$ cat config.mk
export PLATFORM = ihp-sg13g2
export DESIGN_NAME = two_bit_decoder_seq
export DESIGN_NICKNAME = d
export VERILOG_FILES = /design/src/rtl/decoder_pkg.sv /design/src/rtl/scan_counter.sv /design/src/rtl/two_bit_decoder_seq.sv
export SDC_FILE = /design/constraint.sdc
export NUM_CORES = 1
export LEC_CHECK = 0
export BUFFER_PORTS_ARGS = -buffer_cell sg13g2_buf_4
export CORE_MARGIN = 20
export CORE_UTILIZATION = 55
export CTS_BUF_LIST = sg13g2_buf_8
export CTS_CLUSTER_DIAMETER = 60
export DETAILED_ROUTE_END_ITERATION = 16
export PLACE_DENSITY = 0.87
export SKIP_CTS_REPAIR_TIMING = 1
export SLEW_MARGIN = 20
export SYNTH_ARGS = -nofsm -noshare
export SYNTH_HDL_FRONTEND = slang
export SYNTH_SLANG_ARGS = --single-unit
$ cat constraint.sdc
create_clock -name clk -period 1.4 [get_ports clk]
set_input_delay 0.35 -clock clk [delete_from_list [all_inputs] [get_ports clk]]
set_output_delay 0.35 -clock clk [all_outputs]
set_load 0.01 [all_outputs]
$ cat src/rtl/decoder_pkg.sv
// Shared definitions for the two-bit sequential decoder: FSM state encoding,
// scan bounds and the code-to-one-hot helper.
package decoder_pkg;

    typedef enum logic [1:0] {
        ST_IDLE      = 2'd0,
        ST_SCAN_EMIT = 2'd1,
        ST_SCAN_GAP  = 2'd2,
        ST_SCAN_END  = 2'd3
    } state_t;

    localparam logic [1:0] SCAN_LAST_IDX = 2'd3;

    function automatic logic [3:0] code_to_onehot(input logic [1:0] code);
        return 4'b0001 << code;
    endfunction

endpackage

$ cat src/rtl/scan_counter.sv
// Small loadable up-counter with a terminal-count compare, used for both the
// scan index and the idle-gap timer.
module scan_counter #(
    parameter int W = 4
) (
    input  logic         clk,
    input  logic         rst,
    input  logic         i_load,
    input  logic [W-1:0] i_load_val,
    input  logic         i_en,
    input  logic [W-1:0] i_term,
    output logic [W-1:0] o_count,
    output logic         o_tc
);

    logic [W-1:0] r_count;

    always_ff @(posedge clk) begin
        if (rst) begin
            r_count <= '0;
        end else if (i_load) begin
            r_count <= i_load_val;
        end else if (i_en) begin
            r_count <= r_count + W'(1);
        end
    end

    assign o_count = r_count;
    assign o_tc    = (r_count == i_term);

endmodule

$ cat src/rtl/two_bit_decoder_seq.sv
// Registered 2-to-4 decoder with valid/ready handshakes, a transfer counter and
// a self-test scan mode that walks codes 0..3 with configurable idle gaps.
module two_bit_decoder_seq
    import decoder_pkg::*;
#(
    parameter int SCAN_GAP = 2,
    parameter int CNT_W    = 8
) (
    input  logic             clk,
    input  logic             rst,
    input  logic             in_valid,
    input  logic [1:0]       in_code,
    output logic             in_ready,
    input  logic             scan_en,
    output logic             out_valid,
    input  logic             out_ready,
    output logic [3:0]       out_onehot,
    output logic [1:0]       out_code,
    output logic             scan_done,
    output logic [CNT_W-1:0] xfer_cnt
);

    // Gap counter runs 0..SCAN_GAP-1 while in the gap state.
    localparam logic [3:0] GAP_LAST = (SCAN_GAP > 0) ? 4'(SCAN_GAP - 1) : 4'd0;

    state_t             r_state;
    state_t             w_next_state;
    logic               r_out_valid;
    logic [3:0]         r_out_onehot;
    logic [1:0]         r_out_code;
    logic               r_scan_done;
    logic [CNT_W-1:0]   r_xfer_cnt;

    logic               w_out_fire;
    logic               w_out_free;
    logic               w_in_fire;
    logic               w_emit_load;
    logic [1:0]         w_emit_code;
    logic               w_idx_load;
    logic               w_idx_en;
    logic [1:0]         w_idx;
    logic               w_idx_tc;
    logic               w_gap_load;
    logic               w_gap_en;
    logic [3:0]         w_gap_count_unused;
    logic               w_gap_tc;

    assign w_out_fire = r_out_valid && out_ready;
    assign w_out_free = !r_out_valid || out_ready;
    // A scan request wins over a pending input, so the input is refused that cycle.
    assign in_ready   = !rst && (r_state == ST_IDLE) && w_out_free && !scan_en;
    assign w_in_fire  = in_valid && in_ready;

    scan_counter #(.W(2)) u_idx_cnt (
        .clk        (clk),
        .rst        (rst),
        .i_load     (w_idx_load),
        .i_load_val (2'd0),
        .i_en       (w_idx_en),
        .i_term     (SCAN_LAST_IDX),
        .o_count    (w_idx),
        .o_tc       (w_idx_tc)
    );

    scan_counter #(.W(4)) u_gap_cnt (
        .clk        (clk),
        .rst        (rst),
        .i_load     (w_gap_load),
        .i_load_val (4'd0),
        .i_en       (w_gap_en),
        .i_term     (GAP_LAST),
        .o_count    (w_gap_count_unused),
        .o_tc       (w_gap_tc)
    );

    always_ff @(posedge clk) begin
        if (rst) begin
            r_state <= ST_IDLE;
        end else begin
            r_state <= w_next_state;
        end
    end

    always_comb begin
        w_next_state = r_state;
        w_emit_load  = 1'b0;
        w_emit_code  = 2'd0;
        w_idx_load   = 1'b0;
        w_idx_en     = 1'b0;
        w_gap_load   = 1'b0;
        w_gap_en     = 1'b0;
        case (r_state)
            ST_IDLE: begin
                if (scan_en && w_out_free) begin
                    w_next_state = ST_SCAN_EMIT;
                    w_emit_load  = 1'b1;
                    w_idx_load   = 1'b1;
                end
            end
            ST_SCAN_EMIT: begin
                if (w_out_fire) begin
                    if (!scan_en) begin
                        w_next_state = ST_IDLE;
                    end else if (w_idx_tc) begin
                        w_next_state = ST_SCAN_END;
                    end else if (SCAN_GAP == 0) begin
                        w_next_state = ST_SCAN_EMIT;
                        w_idx_en     = 1'b1;
                        w_emit_load  = 1'b1;
                        w_emit_code  = w_idx + 2'd1;
                    end else begin
                        w_next_state = ST_SCAN_GAP;
                        w_idx_en     = 1'b1;
                        w_gap_load   = 1'b1;
                    end
                end
            end
            ST_SCAN_GAP: begin
                if (!scan_en) begin
                    w_next_state = ST_IDLE;
                end else if (w_gap_tc) begin
                    w_next_state = ST_SCAN_EMIT;
                    w_emit_load  = 1'b1;
                    w_emit_code  = w_idx;
                end else begin
                    w_gap_en = 1'b1;
                end
            end
            ST_SCAN_END: begin
                w_next_state = ST_IDLE;
            end
            default: begin
                w_next_state = ST_IDLE;
            end
        endcase
    end

    // Scan loads and input loads are mutually exclusive because in_ready is low under scan_en.
    always_ff @(posedge clk) begin
        if (rst) begin
            r_out_valid  <= 1'b0;
            r_out_onehot <= 4'b0000;
            r_out_code   <= 2'd0;
            r_scan_done  <= 1'b0;
            r_xfer_cnt   <= '0;
        end else begin
            if (w_emit_load) begin
                r_out_valid  <= 1'b1;
                r_out_onehot <= code_to_onehot(w_emit_code);
                r_out_code   <= w_emit_code;
            end else if (w_in_fire) begin
                r_out_valid  <= 1'b1;
                r_out_onehot <= code_to_onehot(in_code);
                r_out_code   <= in_code;
            end else if (w_out_fire) begin
                r_out_valid  <= 1'b0;
                r_out_onehot <= 4'b0000;
                r_out_code   <= 2'd0;
            end
            if (w_out_fire) begin
                r_xfer_cnt <= r_xfer_cnt + CNT_W'(1);
            end
            r_scan_done <= (w_next_state == ST_SCAN_END);
        end
    end

    assign out_valid  = r_out_valid;
    assign out_onehot = r_out_onehot;
    assign out_code   = r_out_code;
    assign scan_done  = r_scan_done;
    assign xfer_cnt   = r_xfer_cnt;

endmodule

$ cat ihp-sg13g2_excerpts/config.mk
# Some lines of ihp-sg13g2/config.mk
# The design's config.mk overrides what is set with ?=.
export DONT_USE_CELLS += \
sg13g2_lgcp_1 \
sg13g2_sighold \
sg13g2_slgcp_1 \
sg13g2_dfrbp_2
export MIN_ROUTING_LAYER    ?= Metal2
export MAX_ROUTING_LAYER    ?= Metal5
$ cat ihp-sg13g2_excerpts/tech.lef
# Some lines of ihp-sg13g2/lef/sg13g2_tech.lef
LAYER Metal1
  TYPE ROUTING ;
  DIRECTION HORIZONTAL ;
  PITCH 0.42 ;
  WIDTH 0.16 ;
END Metal1
LAYER Metal2
  TYPE ROUTING ;
  DIRECTION VERTICAL ;
  PITCH 0.48 ;
  WIDTH 0.20 ;
END Metal2
LAYER Metal3
  TYPE ROUTING ;
  DIRECTION HORIZONTAL ;
  PITCH 0.42 ;
  WIDTH 0.20 ;
END Metal3
LAYER Metal4
  TYPE ROUTING ;
  DIRECTION VERTICAL ;
  PITCH 0.48 ;
  WIDTH 0.20 ;
END Metal4
LAYER Metal5
  TYPE ROUTING ;
  DIRECTION HORIZONTAL ;
  PITCH 0.42 ;
  WIDTH 0.20 ;
END Metal5
# Some lines of ihp-sg13g2/lef/sg13g2_stdcell.lef
SITE CoreSite
  CLASS CORE ;
  SIZE 0.48 BY 3.78 ;
END CoreSite
$ cat ihp-sg13g2_excerpts/setRC.tcl
# Some lines of ihp-sg13g2/setRC.tcl
# kohm/um and pF/um, for estimates until the routed wires are extracted.
set_layer_rc -layer Metal2 -resistance 2.53519E-03 -capacitance 1.69121E-04
set_layer_rc -layer Metal3 -resistance 1.54329E-03 -capacitance 1.82832E-04
set_layer_rc -layer Metal4 -resistance 6.31424E-04 -capacitance 1.66454E-04
set_layer_rc -layer Metal5 -resistance 6.84051E-04 -capacitance 8.57431E-05
set_wire_rc -signal -resistance 2.07259E-03 -capacitance 1.73072E-04
set_wire_rc -clock -resistance 2.48603E-03 -capacitance 1.44812E-04
$ cat ihp-sg13g2_excerpts/cells.lib
/* An excerpt, not the whole library; the values are those that the flow read. It holds, for a
   selection of cell families, the type with the most instances after synthesis of run 1. It also
   covers part of the worst setup path after synthesis of run 1. Delay tables are given for some
   arcs of that path, cut to the rows and columns near its slews and loads. Of an arc's conditions,
   only those that set its delay on the path are kept. The other tables are samples, cut to their
   first index points. Everything else is left out. */
/* ihp-sg13g2/lib/sg13g2_stdcell_typ_1p20V_25C.lib */
library (sg13g2_stdcell_typ_1p20V_25C) {
  delay_model : table_lookup;
  capacitive_load_unit (1,pf);
  leakage_power_unit : "1pW";
  time_unit : "1ns";
  voltage_unit : "1V";
  nom_temperature : 25;
  nom_voltage : 1.2;
  operating_conditions (sg13g2_stdcell_typ_1p20V_25C) {
    process : 1;
    temperature : 25;
    voltage : 1.2;
  }
  power_lut_template (POWER_7x7ds1) {
    variable_1 : input_transition_time;
    variable_2 : total_output_net_capacitance;
  }
  lu_table_template (TIMING_DELAY_7x7ds1) {
    variable_1 : input_net_transition;
    variable_2 : total_output_net_capacitance;
  }
  power_lut_template (passive_POWER_7x1ds1) {
    variable_1 : input_transition_time;
  }
  cell (sg13g2_a221oi_1) {
    area : 14.5152;
    cell_leakage_power : 157.856;
    pin (Y) {
      direction : "output";
      function : "!((A1*A2)+(B1*B2)+C1)";
      timing () {
        related_pin : "A1";
        timing_sense : negative_unate;
        timing_type : combinational;
        when : "(A2 * !B1 * !B2 * !C1)";
        cell_fall (TIMING_DELAY_7x7ds1) {
          index_1 ("0.0186, 0.0966, 0.174");
          index_2 ("0.001, 0.0234, 0.039");
          values ( \
            "0.0513112, 0.151401, 0.216943", \
            "0.0874307, 0.193523, 0.25923", \
            "0.111719, 0.232021, 0.300224" \
          );
        }
      }
    }
    pin (A1) {
      direction : "input";
      capacitance : 0.00296655;
      rise_capacitance : 0.00294125;
      fall_capacitance : 0.00299185;
    }
    pin (A2) {
      direction : "input";
      capacitance : 0.00300247;
      rise_capacitance : 0.00305076;
      fall_capacitance : 0.00295419;
    }
    pin (B1) {
      direction : "input";
      capacitance : 0.00292453;
      rise_capacitance : 0.00291621;
      fall_capacitance : 0.00293285;
    }
    pin (B2) {
      direction : "input";
      capacitance : 0.00302059;
      rise_capacitance : 0.00308525;
      fall_capacitance : 0.00295594;
    }
    pin (C1) {
      direction : "input";
      capacitance : 0.0028559;
      rise_capacitance : 0.00293337;
      fall_capacitance : 0.00277843;
    }
  }
  cell (sg13g2_buf_4) {
    area : 14.5152;
    pin (X) {
      direction : "output";
      function : "A";
      timing () {
        related_pin : "A";
        timing_sense : positive_unate;
        timing_type : combinational;
        cell_fall (TIMING_DELAY_7x7ds1) {
          index_1 ("0.0186, 0.0966");
          index_2 ("0.001, 0.0936");
          values ( \
            "0.0624446, 0.126646", \
            "0.0998451, 0.165055" \
          );
        }
      }
    }
    pin (A) {
      direction : "input";
      capacitance : 0.00370215;
      rise_capacitance : 0.0038592;
      fall_capacitance : 0.00354511;
    }
  }
  cell (sg13g2_dfrbpq_1) {
    area : 48.9888;
    cell_leakage_power : 510.516;
    pin (Q) {
      direction : "output";
      function : "IQ";
    }
    pin (CLK) {
      direction : "input";
      capacitance : 0.00276968;
      rise_capacitance : 0.00296935;
      fall_capacitance : 0.00253673;
      internal_power () {
        rise_power (passive_POWER_7x1ds1) {
          index_1 ("0.0186, 0.0966, 0.174");
          values ( \
            "0.0110468, 0.0106605, 0.0106869" \
          );
        }
      }
    }
    pin (D) {
      direction : "input";
      capacitance : 0.00141962;
      rise_capacitance : 0.00140953;
      fall_capacitance : 0.00142972;
    }
    pin (RESET_B) {
      direction : "input";
      capacitance : 0.00508666;
      rise_capacitance : 0.00509659;
      fall_capacitance : 0.00507838;
    }
    ff (IQ,IQN) {
      clear : "RESET_B'";
      clocked_on : "CLK";
      next_state : "D";
    }
  }
  cell (sg13g2_nor2_1) {
    area : 7.2576;
    cell_leakage_power : 82.9235;
    pin (Y) {
      direction : "output";
      function : "!(A+B)";
      internal_power () {
        related_pin : "B";
        rise_power (POWER_7x7ds1) {
          index_1 ("0.0186, 0.0966");
          index_2 ("0.001, 0.0234");
          values ( \
            "0.00214703, 0.00254861", \
            "0.00206685, 0.00230515" \
          );
        }
      }
    }
    pin (A) {
      direction : "input";
      capacitance : 0.00304068;
      rise_capacitance : 0.00301218;
      fall_capacitance : 0.00306918;
    }
    pin (B) {
      direction : "input";
      capacitance : 0.00291906;
      rise_capacitance : 0.00299277;
      fall_capacitance : 0.00284534;
    }
  }
  cell (sg13g2_nor4_2) {
    area : 21.7728;
    pin (Y) {
      direction : "output";
      function : "!(A+B+C+D)";
      timing () {
        related_pin : "C";
        timing_sense : negative_unate;
        timing_type : combinational;
        cell_rise (TIMING_DELAY_7x7ds1) {
          index_1 ("0.0186, 0.0966, 0.174");
          index_2 ("0.001, 0.0468");
          values ( \
            "0.0914896, 0.366506", \
            "0.115165, 0.392629", \
            "0.13108, 0.416917" \
          );
        }
      }
    }
    pin (A) {
      direction : "input";
      capacitance : 0.00575888;
      rise_capacitance : 0.00569235;
      fall_capacitance : 0.0058254;
    }
    pin (B) {
      direction : "input";
      capacitance : 0.00571716;
      rise_capacitance : 0.00569981;
      fall_capacitance : 0.0057345;
    }
    pin (C) {
      direction : "input";
      capacitance : 0.00567206;
      rise_capacitance : 0.00570015;
      fall_capacitance : 0.00564397;
    }
    pin (D) {
      direction : "input";
      capacitance : 0.00553397;
      rise_capacitance : 0.00571868;
      fall_capacitance : 0.00534926;
    }
  }
  cell (sg13g2_or3_2) {
    area : 14.5152;
    pin (X) {
      direction : "output";
      function : "(A+B+C)";
      timing () {
        related_pin : "B";
        timing_sense : positive_unate;
        timing_type : combinational;
        cell_rise (TIMING_DELAY_7x7ds1) {
          index_1 ("0.174, 0.3294, 0.6408");
          index_2 ("0.001, 0.0468, 0.078");
          values ( \
            "0.143737, 0.219537, 0.263175", \
            "0.187132, 0.267618, 0.311105", \
            "0.249438, 0.33874, 0.382047" \
          );
        }
      }
    }
    pin (A) {
      direction : "input";
      capacitance : 0.00258569;
      rise_capacitance : 0.00259398;
      fall_capacitance : 0.00257739;
    }
    pin (B) {
      direction : "input";
      capacitance : 0.00252154;
      rise_capacitance : 0.00255633;
      fall_capacitance : 0.00248675;
    }
    pin (C) {
      direction : "input";
      capacitance : 0.00239671;
      rise_capacitance : 0.002495;
      fall_capacitance : 0.00229842;
    }
  }
}
---- Cells and area after synthesis of run 1, for the excerpt's cell types ----
instances and area
  library cell                   count  area (um^2)
  dfrbpq_1                       24     1175.7
  nor2_1                         24     174.2
  a221oi_1                       8      116.1
  nor4_2                         1      21.8
  buf_4                          1      14.5
  or3_2                          1      14.5
  types not in the excerpt (25)  77     776.4
  all cells                      136    2293.2

---- Slew, load and delay along the worst setup path after synthesis of run 1 ----
No wires, ideal clock.
launch
  kind .................................... input-to-reg
  input arrival ........................... 0.3500 ns
arc by arc
  library cell  timing arc  edges         input transition (ns)  load capacitance (pF)  arc delay (ns)  output arrival (ns)
  nand3b_1      C to Y      rise to fall  0.0000                 0.0036                 0.0696          0.4196
  buf_4         A to X      fall to fall  0.0596                 0.0194                 0.0949          0.5145
  nor4_2        C to Y      fall to rise  0.0310                 0.0299                 0.2689          0.7834
  or3_2         B to X      rise to rise  0.3074                 0.0087                 0.1944          0.9778
  buf_8         A to X      rise to rise  0.0432                 0.0176                 0.0744          1.0522
  a221oi_1      A1 to Y     rise to fall  0.0235                 0.0014                 0.0555          1.1077
end of the path
  data arrival time ....................... 1.1077 ns
  data required time ...................... 1.2673 ns
  setup slack ............................. 0.1596 ns

==> metrics.csv, run 1 <==
stage;metric;value;unit
critical_path;worst-path cell chain;buf_4 > nand3b_1 > nor4_2 > buf_1 > nor2_2 > a221oi_1;
placement;DP HPWL;3160;um
floorplan;Die Y;105;um
floorplan;I/O pins;24;
timing;final count of pins violating max slew;0;
placement;PortBufs;23;
final_layout;synthesis-to-layout area growth;25.9;%
timing;Max Clock Freq;816;MHz
timing;actual slew at the worst max-slew pin;268;ps
timing;pins over their fanout limit;0;
logic_synthesis;top cell type by total area after synthesis;dfrbpq_1;
timing;final period utilization;87.5;%
timing;RSZ-0062 raised after global routing;false;
clock_tree;Clock Sinks;24;
critical_path;CP Max Fanout;8;
timing;Worst Clk Skew;3.02;ps
drt;DRC viols;0;
global_route;initial antenna violation count;0;
clock_tree;CTS tree;done;
floorplan;row count;16;
timing;post-layout min period;1230;ps
logic_synthesis;synth cell count leaders;24 x dfrbpq_1, 24 x nor2_1, 8 x a221oi_1;
critical_path;CP required;1390;ps
drt;DR vias/cell;5.75;
logic_synthesis;count of state elements after synthesis;24;
logic_synthesis;post-synthesis cell count;136;
drt;routed len/inst;21.9;um
logic_synthesis;top cells by area, synth;dfrbpq_1 51%, nor2_1 7.6%, a221oi_1 5.1%;
clock_tree;CTS Buf Count;5;
drt;initial drt markers;90;
critical_path;CP arrival;1220;ps
clock_tree;clk slew on worst S/H paths;30;ps
pwr;pwr/cell area;532;mW/mm^2
clock_tree;CTS Root Cell;buf_8;
logic_synthesis;post-synthesis sequential area ratio;51.3;%
final_layout;fin nets;196;
global_route;GRT Total Usage;5.58;%
drt;via count;1076;
critical_path;CP Launch Type;input pin;
final_layout;Finished Core Util;74.3;%
clock_tree;clock latency on the worst-skew pair;140;ps
logic_synthesis;post-synth cell types;31;
clock_tree;Clock Path Buffers;2;
placement;gpl congestion;0.525;
run_status;status;finished clean;
drt;Routed Metal4 length;110;um
final_layout;Fill cells;172;
drt;Routed Metal3 length;1770;um
logic_synthesis;Synth top area share;51.3;%
final_layout;share of cells above drive strength 1;17.1;%
final_layout;antenna cells;0;
drt;Max Used Layer;Metal4;
timing;final setup TNS;0;ps
drt;First-pass DRT Iterations;4;
critical_path;kind of critical path;input pin to register;
global_route;first-pass GRT wire length;6430;um
floorplan;core area;0.00389;mm^2
timing;max_slew headroom;89.3;%
pwr;Overall Power;1.54;mW
pwr;Leakage;80.6;nW
pwr;Worst IR Drop VDD;3070;uV
floorplan;DIE AREA;0.0109;mm^2
critical_path;highest cell delay on the worst timing path;200;ps
drt;drt total wl;4100;um
timing;final setup violation count;0;
timing;Hold Violations, Final;0;
floorplan;die width;105;um
global_route;GR Overflow Total;0;
logic_synthesis;Yosys warnings;1;
logic_synthesis;Syn Area/Cell;16.9;um^2
critical_path;Worst Setup End Kind;register;
logic_synthesis;Top FF cell, synth;dfrbpq_1;
global_route;largest net degree at the start of global routing;9;
floorplan;Starting Density;59.0;%
drt;Metal2 Routed Length;2230;um
drt;Routed Antenna Nets;0;
clock_tree;H-tree depth;2;
min_path;Hold WC Path Type;register to register;
job;max-cap violations;0;
floorplan;tap cell count;0;
global_route;vias in the first global route;1037;
critical_path;slowest stage cell on the critical path;buf_1;
logic_synthesis;synthesized cell area;0.00229;mm^2
## metrics by stage
stage	std cells	setup WS [ps]	hold WS (ps)	cell area, um^2
after floorplan	159	160	309	2460
after global placement	182	90.4	329	2770
after detailed placement	182	42.4	332	2770
after CTS	187	190	346	2890
after global routing	187	120	348	2890
final	187	174	336	2890
## worst max-delay path, delay by kind of cell
kind            cells  cell delay, ps
compound gates      1             170
simple gates        3             410
buf+inv             2             280
## layout make-up
type | count | area, um^2 | area share (%)
Clock buffer | 5 | 118 | 4.08
Inverter | 6 | 32.7 | 1.13
Multi-Input combinational cell | 99 | 1010 | 35.0
Sequential cell | 24 | 1180 | 40.7
Tie cell | 24 | 174 | 6.03
Timing Repair Buffer | 29 | 377 | 13.1
## report_power, final
part	total, mW	switching, mW	internal, mW
Clock	0.428	0.165	0.263
Combinational	0.132	0.0697	0.0625
Sequential	0.978	0.0132	0.965
Total	1.54	0.247	1.29
## sequential cells by signal (all words and copies together) (netlist names)
register,cells
xfer_cnt,8
out_valid,1
u_gap_cnt.o_count,4
scan_done,1
out_code,2
r_state,2
u_idx_cnt.o_count,2
out_onehot,4
## final timing paths
path | slack, ps | to | start | cells past startpoint
max reg2reg | 260 | out_onehot[2]$_SDFFE_PP0P_ | r_state[0]$_SDFF_PP0_ | 5
min | 340 | xfer_cnt[7]$_SDFFE_PP0P_ | xfer_cnt[7]$_SDFFE_PP0P_ | 2
min reg2reg | 340 | xfer_cnt[7]$_SDFFE_PP0P_ | xfer_cnt[7]$_SDFFE_PP0P_ | 2
max | 170 | out_onehot[2]$_SDFFE_PP0P_ | scan_en | 6
## metal layers
metal,GRT usage [%],vias to the layer above
Metal1,-,576
Metal2,14.7,479
Metal3,8.44,21
Metal4,0,0
Metal5,0,-
## cells by family (layout without fill, tap and decap cells)
| kind of cell | Yosys count | in the layout | share of synthesized area, % |
|---|---|---|---|
| other cells | 1 | 24 | 0.316 |
| buf+inv | 12 | 40 | 4.35 |
| flops | 24 | 24 | 51.3 |
| mux | 1 | 1 | 0.791 |
| compound gates | 23 | 23 | 11.5 |
| simple gates | 65 | 65 | 25.4 |
| xor+xnor | 10 | 10 | 6.33 |
## layout by cell type, fill, tap and decap left out, types with 2 or more instances in the layout
cell	n
nor2_1	24
dfrbpq_1	24
tiehi	24
buf_4	23
a221oi_1	8
nor2b_1	7
xor2_1	7
inv_1	6
buf_1	6
nor3_1	5
and2_1	5
nand2_1	5
a21oi_1	5
a22oi_1	5
buf_8	5
o21ai_1	4
nand2b_1	3
xnor2_1	3
or2_1	2
and3_1	2
nor4_1	2
nand4_1	2
nand3_1	2
Note: power is estimated with default switching activity, not from simulation.
==> run 2, diff against run 1 <==
--- a/config.mk
+++ b/config.mk
@@ -5,13 +5,13 @@
 export SDC_FILE = /design/constraint.sdc
 export NUM_CORES = 1
 export LEC_CHECK = 0
-export BUFFER_PORTS_ARGS = -buffer_cell sg13g2_buf_4
 export CORE_MARGIN = 20
-export CORE_UTILIZATION = 55
+export CORE_UTILIZATION = 50
 export CTS_BUF_LIST = sg13g2_buf_8
 export CTS_CLUSTER_DIAMETER = 60
 export DETAILED_ROUTE_END_ITERATION = 16
-export PLACE_DENSITY = 0.87
+export DONT_BUFFER_PORTS = 1
+export PLACE_DENSITY = 0.75
 export SKIP_CTS_REPAIR_TIMING = 1
 export SLEW_MARGIN = 20
 export SYNTH_ARGS = -nofsm -noshare
==> run 2 against run 1 <==
Compared with the run above:
- maximum frequency up 8.6%
- critical path type is now register to register
- critical path depth down 1
- combinational power down 44%
- critical endpoint is now out_code[1]$_SDFFE_PP0P_
- wire length down 9.0%
- first-iteration DRC count down 34%
==> metrics.csv, run 2 (synthesis results as in run 1) <==
stage;metric;value;unit
run_status;status;finished clean;
floorplan;core area;0.00432;mm^2
critical_path;kind of critical path;register to register;
timing;Worst Clk Skew;2.29;ps
placement;PortBufs;0;
global_route;GR Overflow Total;0;
placement;placed inst area;0.00241;mm^2
pwr;Leakage;121;nW
pwr;switching part of the total;15.2;%
drt;DR vias/cell;5.68;
clock_tree;clk slew on worst S/H paths;30;ps
global_route;GRT Total Usage;4.77;%
critical_path;CP Launch Type;register;
critical_path;Top delay family on crit path;simple AND/OR/NAND/NOR gates;
global_route;largest net degree at the start of global routing;23;
clock_tree;CTS Buf Count;5;
floorplan;tap cell count;0;
timing;Hold Violations, Final;0;
floorplan;die width;108;um
critical_path;CP arrival;1120;ps
pwr;Clock Power Share;28.6;%
global_route;vias in the first global route;921;
placement;Cells after DPL;156;
timing;max_slew headroom;88.6;%
pwr;total net switching power;226;uW
timing;Max Clock Freq;886;MHz
drt;initial drt markers;59;
timing;final period utilization;80.6;%
floorplan;Starting Density;53.1;%
pwr;Flop pwr share;66.3;%
critical_path;slowest stage cell on the critical path;dfrbpq_1;
pwr;Comb pwr share;5.0;%
final_layout;antenna cells;0;
floorplan;I/O pins;24;
timing;final setup violation count;0;
drt;Routed Antenna Nets;0;
pwr;pwr/cell area;586;mW/mm^2
job;max-cap violations;0;
floorplan;Die Y;108;um
timing;post-layout min period;1130;ps
pwr;Worst IR Drop VDD;5230;uV
floorplan;DIE AREA;0.0116;mm^2
timing;final setup TNS;0;ps
placement;DP HPWL;2910;um
clock_tree;CTS Root Cell;buf_8;
pwr;Internal;1.26;mW
final_layout;fin nets;170;
clock_tree;Clock Path Buffers;2;
min_path;Hold WC Path Type;input pin to register;
critical_path;highest cell delay on the worst timing path;200;ps
timing;pins over their fanout limit;0;
final_layout;Post-Layout Cell Count;161;
critical_path;CP Max Fanout;8;
clock_tree;clock latency on the worst-skew pair;140;ps
drt;First-pass DRT Iterations;4;
final_layout;synthesis-to-layout area growth;10.4;%
drt;DRC viols;0;
critical_path;Worst Setup End Kind;register;
floorplan;row count;17;
clock_tree;H-tree depth;2;
final_layout;Fill cells;236;
timing;RSZ-0062 raised after global routing;false;
critical_path;Worst Path Buf+Inv;1;
critical_path;worst-path cell chain;nand3b_1 > nor4_2 > buf_1 > nor2_2 > a221oi_1;
drt;drt total wl;3740;um
timing;actual slew at the worst max-slew pin;285;ps
clock_tree;Clock Sinks;24;
drt;via count;914;
timing;final count of pins violating max slew;0;
final_layout;most frequent cells in the layout;24 x nor2_1, 24 x dfrbpq_1, 24 x tiehi;
global_route;first-pass GRT wire length;5850;um
final_layout;fin area;0.00253;mm^2
final_layout;share of cells above drive strength 1;5.59;%
clock_tree;CTS tree;done;
placement;gpl congestion;0.503;
drt;routed len/inst;23.2;um
final_layout;Largest register FFs;8;
global_route;initial antenna violation count;0;
critical_path;CP required;1390;ps
## run 2: changes by cell type in the layout (fill, tap and decap cells not counted)
cell	before	now
buf_1	6	3
buf_4	23	0
## run 2: path summary, 6_finish.rpt
check / from / endpoint / cells after the start / slack (ps)
hold reg to reg: u_gap_cnt.o_count[2]$_SDFFE_PP0P_ / u_gap_cnt.o_count[2]$_SDFFE_PP0P_ / 2 / 350
hold / removal: rst / out_valid$_SDFFE_PP0P_ / 1 / 260
setup / recovery: r_state[1]$_SDFF_PP0_ / out_code[1]$_SDFFE_PP0P_ / 5 / 270
setup reg to reg: r_state[1]$_SDFF_PP0_ / out_code[1]$_SDFFE_PP0P_ / 5 / 270
## run 2: area by class of cell
class | count | area (um^2) | area share, %
inverter | 6 | 32.7 | 1.29
sequential | 24 | 1180 | 46.4
tie | 24 | 174 | 6.88
clock buffer | 5 | 118 | 4.66
multi-input combinational | 99 | 1010 | 39.9
timing repair buffer | 3 | 21.8 | 0.860
## run 2: worst reg2reg max path, delay by kind of cell, from the launching register on
kind,cells,stage delay (ps)
and+or+nand+nor,3,420
buffers and inverters,1,200
AOI/OAI and AO/OA,1,170
DFF,1,200
## run 2: metal layers
layer	vias up	track usage, %	wire (um)
Metal3	4	7.25	1580
Metal4	0	0	6
Metal2	393	12.5	2150
Metal5	-	0	0
Metal1	517	-	-
## run 2: metrics by stage
step / power (mW) / setup WS [ps] / hold WS (ps) / utilization (%)
6_report: 1.48 / 271 / 263 / 58.7
3_3_place_gp: 1.07 / 173 / 331 / 55.9
2_1_floorplan: 1.06 / 160 / 309 / -
4_1_cts: 1.50 / 269 / 267 / 58.7
5_1_grt: 1.53 / 188 / 265 / 58.7
3_5_place_dp: 1.07 / 140 / 344 / 55.9
## run 2: power by group through the flow
stage	Clock, mW	Combinational, mW	Sequential [mW]
global route	0.461	0.0833	0.988
finish	0.425	0.0744	0.984
global placement	0	0.0718	0.994
detailed placement	0	0.0731	0.994
floorplan	0	0.0743	0.987
CTS	0.436	0.0735	0.986
==> run 3, diff against run 2 <==
--- a/config.mk
+++ b/config.mk
@@ -11,7 +11,7 @@
 export CTS_CLUSTER_DIAMETER = 60
 export DETAILED_ROUTE_END_ITERATION = 16
 export DONT_BUFFER_PORTS = 1
-export PLACE_DENSITY = 0.75
+export PLACE_DENSITY = 0.77
 export SKIP_CTS_REPAIR_TIMING = 1
 export SLEW_MARGIN = 20
 export SYNTH_ARGS = -nofsm -noshare
==> constraint.sdc (replaced) <==
create_clock -name clk -period 1 [get_ports clk]
set_input_delay 0.25 -clock clk [delete_from_list [all_inputs] [get_ports clk]]
set_output_delay 0.25 -clock clk [all_outputs]
set_load 0.01 [all_outputs]
==> run 3 against run 2 <==
Compared with the run above:
- sequential power grew 40%
- wire length is 7.2% higher
- the run now ends with setup timing unresolved
- count of clock-buffer cells in the layout stayed put
- via count up 12%
- largest cell class unchanged
- combinational power is 80% higher
- largest power group unchanged
- hold slack lost 98 ps
- sequential cell count is the same
==> metrics.csv, run 3 (synthesis results as in run 1) <==
stage;metric;value;unit
run_status;status;finished, violations left;
run_status;failing checks;setup timing;
pwr;Overall Power;2.09;mW
timing;final setup violation count;6;
critical_path;R2R setup slack;-70;ps
critical_path;slowest stage cell on the critical path;dfrbpq_2;
drt;First-pass DRT Iterations;4;
critical_path;Worst Setup End Kind;register;
drt;routed len/inst;22.5;um
final_layout;fin nets;187;
timing;actual slew at the worst max-slew pin;230;ps
drt;initial drt markers;104;
floorplan;Die Y;108;um
timing;final period utilization;107;%
pwr;Worst IR Drop VDD;5690;uV
final_layout;antenna cells;0;
critical_path;Register-to-Register Path Depth;6;
clock_tree;CTS tree;done;
min_path;hold depth;1;
critical_path;Crit Reg-Reg Startpoint;r_state[0]$_SDFF_PP0_;
final_layout;commonest non-fill, non-tap cell in the layout;tiehi;
global_route;GR Overflow Total;0;
timing;Worst Setup Slack, final;-69.8;ps
clock_tree;clk slew on worst S/H paths;30;ps
final_layout;synthesis-to-layout area growth;18.7;%
global_route;largest net degree at the start of global routing;23;
floorplan;DIE AREA;0.0116;mm^2
clock_tree;Clock Path Buffers;2;
min_path;worst hold endpoint;out_code[0]$_SDFFE_PP0P_;
critical_path;highest cell delay on the worst timing path;190;ps
critical_path;CP Max Fanout;8;
drt;Routed Antenna Nets;0;
critical_path;worst-path cell chain;nand3b_1 > nor4_2 > buf_4 > buf_1 > a21oi_2 > a221oi_1;
clock_tree;H-tree depth;2;
placement;PortBufs;0;
final_layout;fin area;0.00272;mm^2
final_layout;Largest register FFs;8;
drt;via count;1021;
drt;drt total wl;4010;um
timing;Max Clock Freq;935;MHz
timing;post-layout min period;1070;ps
global_route;GRT Total Usage;4.97;%
pwr;pwr/cell area;769;mW/mm^2
global_route;initial antenna violation count;0;
critical_path;CP required;1000;ps
placement;placed inst area;0.00251;mm^2
floorplan;I/O pins;24;
clock_tree;CTS Buf Count;5;
floorplan;row count;17;
final_layout;most frequent cells in the layout;24 x tiehi, 23 x nor2_1, 22 x dfrbpq_1;
placement;gpl congestion;0.520;
drt;DR vias/cell;5.74;
floorplan;Starting Density;53.1;%
job;max-cap violations;0;
timing;pins over their fanout limit;0;
timing;RSZ-0062 raised after global routing;true;
global_route;vias in the first global route;1007;
min_path;min-delay src;rst;
timing;Worst Clk Skew;2.27;ps
floorplan;core area;0.00432;mm^2
timing;Hold Violations, Final;0;
critical_path;CP Launch Type;register;
pwr;Leakage;116;nW
clock_tree;Clock Sinks;24;
critical_path;kind of critical path;register to register;
critical_path;worst reg2reg path endpoint;out_code[0]$_SDFFE_PP0P_;
global_route;first-pass GRT wire length;6170;um
floorplan;tap cell count;0;
final_layout;Fill cells;207;
clock_tree;clock latency on the worst-skew pair;140;ps
timing;final count of pins violating max slew;0;
drt;DRC viols;0;
timing;final setup TNS;-173;ps
min_path;Hold WC Path Type;input pin to register;
critical_path;CP arrival;1070;ps
final_layout;share of cells above drive strength 1;13.5;%
clock_tree;CTS Root Cell;buf_8;
final_layout;Finished Core Util;63.0;%
timing;max_slew headroom;90.8;%
placement;DP HPWL;3120;um
floorplan;die width;108;um
==> run 3: cell count changes in the layout (fill, tap and decap cells not counted), sizes merged <==
cell | previous run | this run
buf | 8 | 25
==> run 3: how the worst max path moves through the flow <==
stage / slack (ps) / startpoint / cells past startpoint / to
floorplan: -110 / scan_en / 6 / out_onehot[3]$_SDFFE_PP0P_
global placement: -40 / rst / 4 / out_onehot[1]$_SDFFE_PP0P_
detailed placement: -70 / scan_en / 5 / out_onehot[1]$_SDFFE_PP0P_
CTS: -50 / r_state[0]$_SDFF_PP0_ / 5 / out_onehot[1]$_SDFFE_PP0P_
global route: -150 / r_state[1]$_SDFF_PP0_ / 5 / out_onehot[1]$_SDFFE_PP0P_
finish: -70 / r_state[0]$_SDFF_PP0_ / 6 / out_code[0]$_SDFFE_PP0P_
==> run 3: area by class of cell <==
cell class                      instances  area, um^2  share of cell area [%]
Sequential cell                        24        1180                    43.3
Multi-Input combinational cell         99        1060                    39.0
Tie cell                               24         174                    6.40
Timing Repair Buffer                   20         156                    5.73
Clock buffer                            5         118                    4.33
Inverter                                6        32.7                    1.20
==> run 3: routing by layer <==
layer / vias up / routed length, um / track usage [%]
Metal2: 461 / 2180 / 12.9
Metal5: - / 0 / 0
Metal4: 0 / 58 / 0
Metal3: 8 / 1770 / 7.61
Metal1: 552 / - / -
==> run 3: critical path, delay by kind of cell (launching register included) <==
family,cells,cell delay (ps)
flip-flops,1,190
AO/OA/AOI/OAI,2,190
buffers and inverters,2,250
AND/OR/NAND/NOR,2,310
==> run 3: power breakdown <==
group	internal, mW	total (mW)	switching (mW)
logic	0.0557	0.134	0.0778
registers	1.35	1.38	0.0235
clock network	0.368	0.584	0.215
==> run 3: metrics by stage <==
stage | hold slack [ps] | setup slack (ps) | cells
global route | 164 | -147 | 178
finish | 165 | -69.8 | 178
floorplan | 309 | -113 | 159
CTS | 169 | -45.8 | 174
global placement | 317 | -37.6 | 169
detailed placement | 319 | -74.6 | 169
